$ cat src/rtl/keypad_if.sv
// Keypad entry bundle: raw keypad and control in, BCD digit, load strobe and entry status out.
interface keypad_if;
    logic [9:0] keypad;
    logic       en;
    logic       entry_clr;
    logic [3:0] data;
    logic       loadn;
    logic [1:0] digit_count;
    logic       full;
    logic       key_err;

    modport master (
        output keypad, en, entry_clr,
        input  data, loadn, digit_count, full, key_err
    );

    modport slave (
        input  keypad, en, entry_clr,
        output data, loadn, digit_count, full, key_err
    );
endinterface

$ cat src/rtl/keypad_entry.sv
// Keypad front end: synchronise a one-hot keypad, encode each accepted press to BCD and strobe loadn once.
// Define KEYPAD_DEBOUNCE_EN to require a press to stay stable for DEBOUNCE_CYCLES before it is accepted.
module keypad_entry #(
    parameter int MAX_DIGITS      = 3,
    parameter int DEBOUNCE_CYCLES = 16
) (
    input  logic    clock,
    input  logic    clearn,
    keypad_if.slave kp
);

    if (MAX_DIGITS < 1 || MAX_DIGITS > 3) begin : g_bad_max_digits
        $error("keypad_entry: MAX_DIGITS must be 1..3");
    end
    if (DEBOUNCE_CYCLES < 2) begin : g_bad_debounce
        $error("keypad_entry: DEBOUNCE_CYCLES must be >= 2");
    end

    localparam logic [1:0] S_IDLE     = 2'd0;
    localparam logic [1:0] S_DEBOUNCE = 2'd1;
    localparam logic [1:0] S_LOAD     = 2'd2;
    localparam logic [1:0] S_WAIT     = 2'd3;
    localparam logic [1:0] MAX_CNT    = 2'(MAX_DIGITS);

    logic [9:0] sync1_q, ks_q;
    logic [1:0] state_q, state_d;
    logic [9:0] cap_q, cap_d;
    logic [3:0] data_q, data_d;
    logic       loadn_q, loadn_d;
    logic [1:0] count_q, count_d;
    logic       full_q, full_d;
    logic       key_err_q, key_err_d;

`ifdef KEYPAD_DEBOUNCE_EN
    localparam int CNT_W = $clog2(DEBOUNCE_CYCLES);
    logic [CNT_W-1:0] dbc_q, dbc_d;
`endif

    function automatic logic is_onehot(input logic [9:0] v);
        return (v != 10'd0) && ((v & (v - 10'd1)) == 10'd0);
    endfunction

    function automatic logic [3:0] encode(input logic [9:0] v);
        logic [3:0] r;
        r = 4'd0;
        for (int i = 0; i < 10; i++) begin
            if (v[i]) r = 4'(i);
        end
        return r;
    endfunction

    always_comb begin
        state_d   = state_q;
        cap_d     = cap_q;
        data_d    = data_q;
        loadn_d   = 1'b1;
        count_d   = count_q;
        key_err_d = 1'b0;
`ifdef KEYPAD_DEBOUNCE_EN
        dbc_d     = dbc_q;
`endif
        case (state_q)
            S_IDLE: begin
                if (ks_q != 10'd0) begin
                    if (!is_onehot(ks_q)) begin
                        key_err_d = 1'b1;
                        state_d   = S_WAIT;
                    end else if (kp.en && !full_q) begin
                        cap_d   = ks_q;
`ifdef KEYPAD_DEBOUNCE_EN
                        dbc_d   = '0;
                        state_d = S_DEBOUNCE;
`else
                        state_d = S_LOAD;
`endif
                    end else begin
                        state_d = S_WAIT;
                    end
                end
            end
            S_DEBOUNCE: begin
`ifdef KEYPAD_DEBOUNCE_EN
                if (ks_q != cap_q || !kp.en) begin
                    dbc_d   = '0;
                    state_d = S_WAIT;
                end else if (dbc_q == CNT_W'(DEBOUNCE_CYCLES - 1)) begin
                    dbc_d   = '0;
                    state_d = S_LOAD;
                end else begin
                    dbc_d   = dbc_q + 1'b1;
                end
`else
                state_d = S_WAIT;
`endif
            end
            S_LOAD: begin
                loadn_d = 1'b0;
                data_d  = encode(cap_q);
                if (count_q != MAX_CNT) count_d = count_q + 2'd1;
                state_d = S_WAIT;
            end
            default: begin
                if (ks_q == 10'd0) state_d = S_IDLE;
            end
        endcase

        // Clearing the entry also cancels a strobe that would have fired this cycle.
        if (kp.entry_clr) begin
            count_d   = 2'd0;
            loadn_d   = 1'b1;
            data_d    = data_q;
            key_err_d = 1'b0;
            state_d   = S_WAIT;
`ifdef KEYPAD_DEBOUNCE_EN
            dbc_d     = '0;
`endif
        end
        full_d = (count_d == MAX_CNT);
    end

    always_ff @(posedge clock or negedge clearn) begin
        if (!clearn) begin
            sync1_q   <= '0;
            ks_q      <= '0;
            state_q   <= S_IDLE;
            cap_q     <= '0;
            data_q    <= '0;
            loadn_q   <= 1'b1;
            count_q   <= '0;
            full_q    <= 1'b0;
            key_err_q <= 1'b0;
        end else begin
            sync1_q   <= kp.keypad;
            ks_q      <= sync1_q;
            state_q   <= state_d;
            cap_q     <= cap_d;
            data_q    <= data_d;
            loadn_q   <= loadn_d;
            count_q   <= count_d;
            full_q    <= full_d;
            key_err_q <= key_err_d;
        end
    end

`ifdef KEYPAD_DEBOUNCE_EN
    always_ff @(posedge clock or negedge clearn) begin
        if (!clearn) dbc_q <= '0;
        else         dbc_q <= dbc_d;
    end
`endif

    assign kp.data        = data_q;
    assign kp.loadn       = loadn_q;
    assign kp.digit_count = count_q;
    assign kp.full        = full_q;
    assign kp.key_err     = key_err_q;

endmodule

$ cat src/flat_wrapper.sv
// flat-port wrapper written by rule: the top's interface ports become plain ports
module keypad_entry_flat 
#(
    parameter int MAX_DIGITS      = 3,
    parameter int DEBOUNCE_CYCLES = 16
)
  (clock, clearn, kp_keypad, kp_en, kp_entry_clr, kp_data, kp_loadn, kp_digit_count, kp_full, kp_key_err);
  keypad_if kp_i ();
  input  logic clock;
  input  logic clearn;
  input wire logic [$bits(kp_i.keypad)-1:0] kp_keypad;
  input wire logic [$bits(kp_i.en)-1:0] kp_en;
  input wire logic [$bits(kp_i.entry_clr)-1:0] kp_entry_clr;
  output wire logic [$bits(kp_i.data)-1:0] kp_data;
  output wire logic [$bits(kp_i.loadn)-1:0] kp_loadn;
  output wire logic [$bits(kp_i.digit_count)-1:0] kp_digit_count;
  output wire logic [$bits(kp_i.full)-1:0] kp_full;
  output wire logic [$bits(kp_i.key_err)-1:0] kp_key_err;
  assign kp_i.keypad = kp_keypad;
  assign kp_i.en = kp_en;
  assign kp_i.entry_clr = kp_entry_clr;
  assign kp_data = kp_i.data;
  assign kp_loadn = kp_i.loadn;
  assign kp_digit_count = kp_i.digit_count;
  assign kp_full = kp_i.full;
  assign kp_key_err = kp_i.key_err;
  keypad_entry #(.MAX_DIGITS(MAX_DIGITS), .DEBOUNCE_CYCLES(DEBOUNCE_CYCLES)) u_core (.clock(clock), .clearn(clearn), .kp(kp_i));
endmodule
$ cat config.mk
export PLATFORM = ihp-sg13g2
export DESIGN_NAME = keypad_entry_flat
export DESIGN_NICKNAME = d
export VERILOG_FILES = /design/src/rtl/keypad_if.sv /design/src/rtl/keypad_entry.sv /design/src/flat_wrapper.sv
export SDC_FILE = /design/constraint.sdc
export NUM_CORES = 1
export LEC_CHECK = 0
export ABC_AREA = 1
export BUFFER_PORTS_ARGS = -buffer_cell sg13g2_buf_2
export CORE_UTILIZATION = 40
export DETAILED_ROUTE_END_ITERATION = 8
export GPL_ROUTABILITY_DRIVEN = 0
export MAX_ROUTING_LAYER = Metal4
export PLACE_DENSITY = 0.63
export SETUP_SLACK_MARGIN = 0.05
export SLEW_MARGIN = 15
export SYNTH_ARGS = -nofsm -noshare
export SYNTH_HDL_FRONTEND = slang
export SYNTH_SLANG_ARGS = --single-unit
$ cat constraint.sdc
create_clock -name clock -period 2.21 [get_ports clock]
set_clock_uncertainty 0.1 [all_clocks]
set_input_delay 0.442 -clock clock [delete_from_list [all_inputs] [get_ports clock]]
set_output_delay 0.442 -clock clock [all_outputs]
set_load 0.005 [all_outputs]
[Yosys cells after proc, flatten, opt, wreduce, memory -nomap -nowiden]
Cells that the tools add are included.
Widths: inputs -> output; s select.
Word-level totals
  output and inout port bits: 9
  input bits: 14
  logic and storage cells: 54
  bits in registers: 41
Operators by class
  multiplexer cells: 24
  equal/unequal tests: 5
  bitwise gates (word level): 2
  reductions and logical operators: 12
  add/sub/neg operators: 2
Operator list (count)
  $logic_not 10->1: 2
  $mux 2: 9
  $mux 3: 4
  $and 10x10->10: 1
  $reduce_bool 10->1: 1
  $sub 10x1->10 const B: 1
  $mux 1: 8
  $mux 4: 2
  $eq 2x2->1 const B: 2
  $pmux 2 s2: 1
  $reduce_and 2->1: 2
  $reduce_and 4->1: 1
  $reduce_bool 4->1: 1
  $ne 3x2->1 const B: 1
  $add 2x1->2 const B: 1
  $eq 2x1->1 const B: 1
  $logic_and 1x1->1: 2
  $logic_not 2->1: 1
  $ne 2x2->1 const B: 1
  $reduce_or 2->1: 1
  $logic_not 1->1: 1
  $not 1->1: 1

[Logic depth before layout (Yosys ltp)]
  depth after elaboration: 9
  mapped depth: 13
  gate-level depth less buffers: 12

[Least setup slack after synthesis]
OpenSTA, ideal clock, no wires.
  path type: in2reg
  start: input kp_entry_clr
  end: register u_core.data_q[1] (netlist: u_core.kp.data[1])
  setup time: 0.128 ns
  arrival time: 0.999 ns
  required time: 1.982 ns
  cell stages on the path: 5
  path buffers: 0
  setup slack: 0.984 ns
  path through: nor3_1 > inv_1 > nor3_1 > nand2_1 > o21ai_1
On the way
  word-level cells in the longest chain between the ends: 2
RTL lines
  start, declared: line flat_wrapper.sv:13  | input wire logic [$bits(kp_i.entry_clr)-1:0] kp_entry_clr;
  $not 1->1 (no source line)
  $reduce_and 2->1 (no source line)
  end signal, assigned: line keypad_entry.sv:137  | data_q <= data_d;
  end, declared: line keypad_entry.sv:28  | logic [3:0] data_q, data_d;
No other way between the ends.
A chain may end at the register's enable or synchronous reset.

[Final worst setup path]
  start: register u_core.ks_q[1]
  end: register u_core.cap_q[4]
On the way
  word-level cells in the longest chain between the ends: 5
  elaborated cells between the ends (all ways): 6
  classes of those cells: 1 x add/sub; 1 x bitwise; 4 x reduce/logical
RTL lines
  start, declared: line keypad_entry.sv:25  | logic [9:0] sync1_q, ks_q;
  start signal, assigned: line keypad_entry.sv:134  | ks_q <= sync1_q;
  $sub 10x1->10: line keypad_entry.sv:40  | return (v != 10'd0) && ((v & (v - 10'd1)) == 10'd0);
  $and 10x10->10: line keypad_entry.sv:40
  $logic_not 10->1: line keypad_entry.sv:40
  $logic_and 1x1->1: line keypad_entry.sv:40
  $reduce_and 4->1 (no source line) (*)
  end signal, assigned: line keypad_entry.sv:136  | cap_q <= cap_d;
  end, declared: line keypad_entry.sv:27  | logic [9:0] cap_q, cap_d;
Mark *: on every way between the ends. The rest lies on a longest branch, timed or not.

==> summary.log <==
[place] area of placed instances 0.003052 mm^2
[timing] Worst Tran Pin Value 0.3169 ns
[die] die width 119.1 um
[setup_path] endpoint class of the critical path flop
[setup_path] Critical R2R Launch u_core.ks_q[1]$_DFF_PN0_
[global_routing] Metal4 usage 0%
[die] Vert. Die Dim 119.1 um
[die] die area 0.01420 mm^2
[timing] count of final setup violators 0
[global_routing] grt peak-use layer Metal2
[global_routing] initial antenna violation count 0
[timing] max-slew violation total from the final report 0
[global_routing] via count of the first global-routing pass 1066
[timing] unrepaired setup endpoints after global routing no
[run] Max Cap Viol 0
[detailed_routing] drt pass-1 iters 4
[die] area inside the core boundary 0.006630 mm^2
[global_routing] Metal2 global-route usage 10.09%
[yosys] proportion of netlist area held by the largest area contributor 69.19%
[yosys] number of instances in the synthesized netlist 148
[setup_path] CP startpoint kind flop
[global_routing] combined global-route utilization of all metal layers 5.665%
[setup_path] critical setup path kind flop to flop
[clock_network] maximum buffer depth of the clock tree 2
[yosys] leading area contributor after synthesis sg13g2_dfrbpq_1
[clock_network] post-cts resize count 0
[setup_path] CP Max Fanout 7
[setup_path] Setup crit start u_core.ks_q[1]$_DFF_PN0_
[clock_network] Clk Latency, worst-skew pair 0.22 ns
[die] initial core utilization 42.72%
[die] tap cells 0
[detailed_routing] total detailed-routing wirelength 3673 um
[run_status] status finished, final reports clean
[worst_hold_path] Hold Crit Class flop to flop
[place] number of input and output port buffers inserted 22
[timing] Final Hold Viols 0
[yosys] post-synthesis cell area 0.002832 mm^2
[detailed_routing] Antenna Nets Post-Route 0
[yosys] mux share of post-synthesis cell area 0%
[yosys] post-synthesis xor/xnor area fraction 0%
[clock_network] clock tree from TritonCTS built
[detailed_routing] via count of the routed design 1029
[setup_path] Crit path arrival time 1.41 ns
[clock_network] number of buffers added by the clock tree synthesis step 9
[setup_path] data required time of the worst path 2.22 ns
[timing] fin crit share 63.59%
[timing] remaining max-slew budget at the tightest pin 87.36%
[layout] diodes inserted 0
[layout] total of fill cells in the finished design 392
[detailed_routing] violation count after the first detailed-route iteration 72
[timing] setup_tns 0 ns
[layout] growth of design area from synthesis to finish 12.36%
[power_and_ir_drop] P_leak 227.7 nW
[place] DP HPWL 2848 um
[power_and_ir_drop] overall power consumption 1.320 mW
[timing] clock period minus worst slack 1.405 ns
[global_routing] global-route wire length before repair 6213 um
[die] number of placed I/O pins 23
[yosys] combinational family with the most area after synthesis simple AND/OR/NAND/NOR gates
[worst_hold_path] Hold EP u_core.ks_q[6]$_DFF_PN0_
[timing] Worst Hold Margin 0.08945 ns
[setup_path] register-to-register path setup slack 0.80 ns
[layout] fraction of layout instances using a drive strength above 1 18.48%
[clock_network] Clock H-tree levels 3
[detailed_routing] remaining routing DRC violations 0
[clock_network] clock slew at reported path FFs 0.04 ns
[yosys] sequential-to-total area share from yosys stat 69.19%
[clock_network] number of hold-repair buffers added at the cts stage 0
[global_routing] Global Route Metal3 Usage 6.607%
[yosys] ranking of synthesized cells by area sg13g2_dfrbpq_1, sg13g2_nand2_1, sg13g2_nand4_1
[timing] setup slack of the critical path after layout 0.8046 ns
[yosys] number of synthesized register bits 40
[worst_hold_path] startpoint of the lowest-slack hold path u_core.sync1_q[6]$_DFF_PN0_
[timing] pins over their fanout limit 0
[power_and_ir_drop] largest voltage drop on the vdd net 4.655 mV
[detailed_routing] post-detailed-route wirelength per cell 19.96 um
[timing] Max Freq 711.5 MHz
[global_routing] maximum number of pins on one net before global-route repair 9
[yosys] count of distinct cell types in the synthesized netlist 18
[yosys] post-synthesis compound-gate area fraction 3.972%
[layout] final core area utilization 48.00%
[place] Setup Slack @ Placement 0.7173 ns
[worst_hold_path] Hold Path Stages 0
[global_routing] overall overflow remaining after global route 0
[setup_path] number of cells on the worst reg-to-reg path 10
[clock_network] clock sink count 40
[setup_path] Reg2Reg Capture Point u_core.cap_q[4]$_DFFE_PN0P_
[layout] cell area after layout 0.003182 mm^2
[detailed_routing] Via density 5.592
[place] placed cells 175
[die] number of core rows 21
[yosys] Avg Inst Size Synth 19.14 um^2
[layout] final net count 200
[yosys] Synthesized Nets 162
[clock_network] Clk Tree Root Cell sg13g2_buf_4
[clock_network] number of setup buffers added after CTS 0
[yosys] number of warnings reported in the yosys synthesis log 1
[layout] post-layout instance count excluding filler cells 184
[power_and_ir_drop] Power Density 414.9 mW/mm^2
[yosys] simple-gate share of the synthesized area 21.97%
[kinds of logic after synthesis]
group	Yosys count
AOI/OAI and AO/OA	12
and+or+nand+nor	75
buffers and inverters	21
DFF	40
[cells in the final DEF (no fill, tap or decap)]
master | Yosys | layout
sg13g2_nand2b_1 | 1 | 1
sg13g2_buf_4 | 2 | 9
sg13g2_a21o_1 | 1 | 1
sg13g2_o21ai_1 | 5 | 5
sg13g2_dfrbpq_1 | 40 | 40
sg13g2_nor3_1 | 3 | 3
sg13g2_nor2_2 | 2 | 2
sg13g2_nor2b_1 | 3 | 3
sg13g2_buf_2 | 1 | 22
sg13g2_nor2b_2 | 1 | 1
sg13g2_nand2_1 | 38 | 38
sg13g2_nor2_1 | 12 | 12
sg13g2_inv_1 | 17 | 17
sg13g2_nand3b_1 | 2 | 2
sg13g2_buf_1 | 1 | 9
sg13g2_a21oi_1 | 6 | 6
sg13g2_nand3_1 | 3 | 3
sg13g2_nand4_1 | 10 | 10
[worst max path at each step]
stage	end	cells after the start
2_1_floorplan	u_core.kp.data[1]$_DFFE_PN0P_	5
3_3_place_gp	u_core.kp.data[1]$_DFFE_PN0P_	6
3_5_place_dp	u_core.kp.data[2]$_DFFE_PN0P_	6
4_1_cts	u_core.cap_q[4]$_DFFE_PN0P_	10
5_1_grt	u_core.cap_q[4]$_DFFE_PN0P_	11
6_report	u_core.cap_q[4]$_DFFE_PN0P_	10
[critical path: stages (launching register included)]
cell             delay [ns]
sg13g2_dfrbpq_1        0.20
sg13g2_nor2_2          0.08
sg13g2_nand4_1         0.14
sg13g2_nor2_2          0.10
sg13g2_nand3_1         0.11
sg13g2_nand2_1         0.05
sg13g2_nor2b_2         0.14
sg13g2_nand3_1         0.12
sg13g2_buf_1           0.15
sg13g2_nand2_1         0.05
sg13g2_nand2_1         0.05
[sequential cells by signal, summed over array words and instances (netlist names)]
name / cells
u_core.kp.digit_count: 2
u_core.kp.key_err: 1
u_core.kp.full: 1
u_core.kp.loadn: 1
u_core.ks_q: 10
u_core.sync1_q: 10
u_core.kp.data: 4
u_core.state_q: 2
u_core.cap_q: 9
[cell type report]
type                            instances  area (um^2)  share of cell area, %
Multi-Input combinational cell         87        734.8                  23.09
Sequential cell                        40         1960                  61.57
Timing Repair Buffer                   31        264.9                  8.324
Inverter                               17        92.53                  2.908
Clock buffer                            9        130.6                  4.105
[report_power, final]
group / switching, mW / internal, mW / total (mW)
Sequential: 0.00607 / 0.980 / 0.987
Combinational: 0.0201 / 0.0157 / 0.0358
Clock: 0.149 / 0.149 / 0.298
[cell usage after synthesis, drive strengths merged]
master	count
a21oi	6
nand2	38
a21o	1
buf	4
o21ai	5
nor3	3
dfrbpq	40
nand3	3
nand4	10
inv	17
nand3b	2
nor2	14
nor2b	4
nand2b	1
[routing by layer]
layer	wire, um	share of wire, %
Metal4	45	1.2
Metal3	1612	44
Metal5	0	0
Metal2	2015	55
Note: power is estimated with default switching activity, not from simulation.
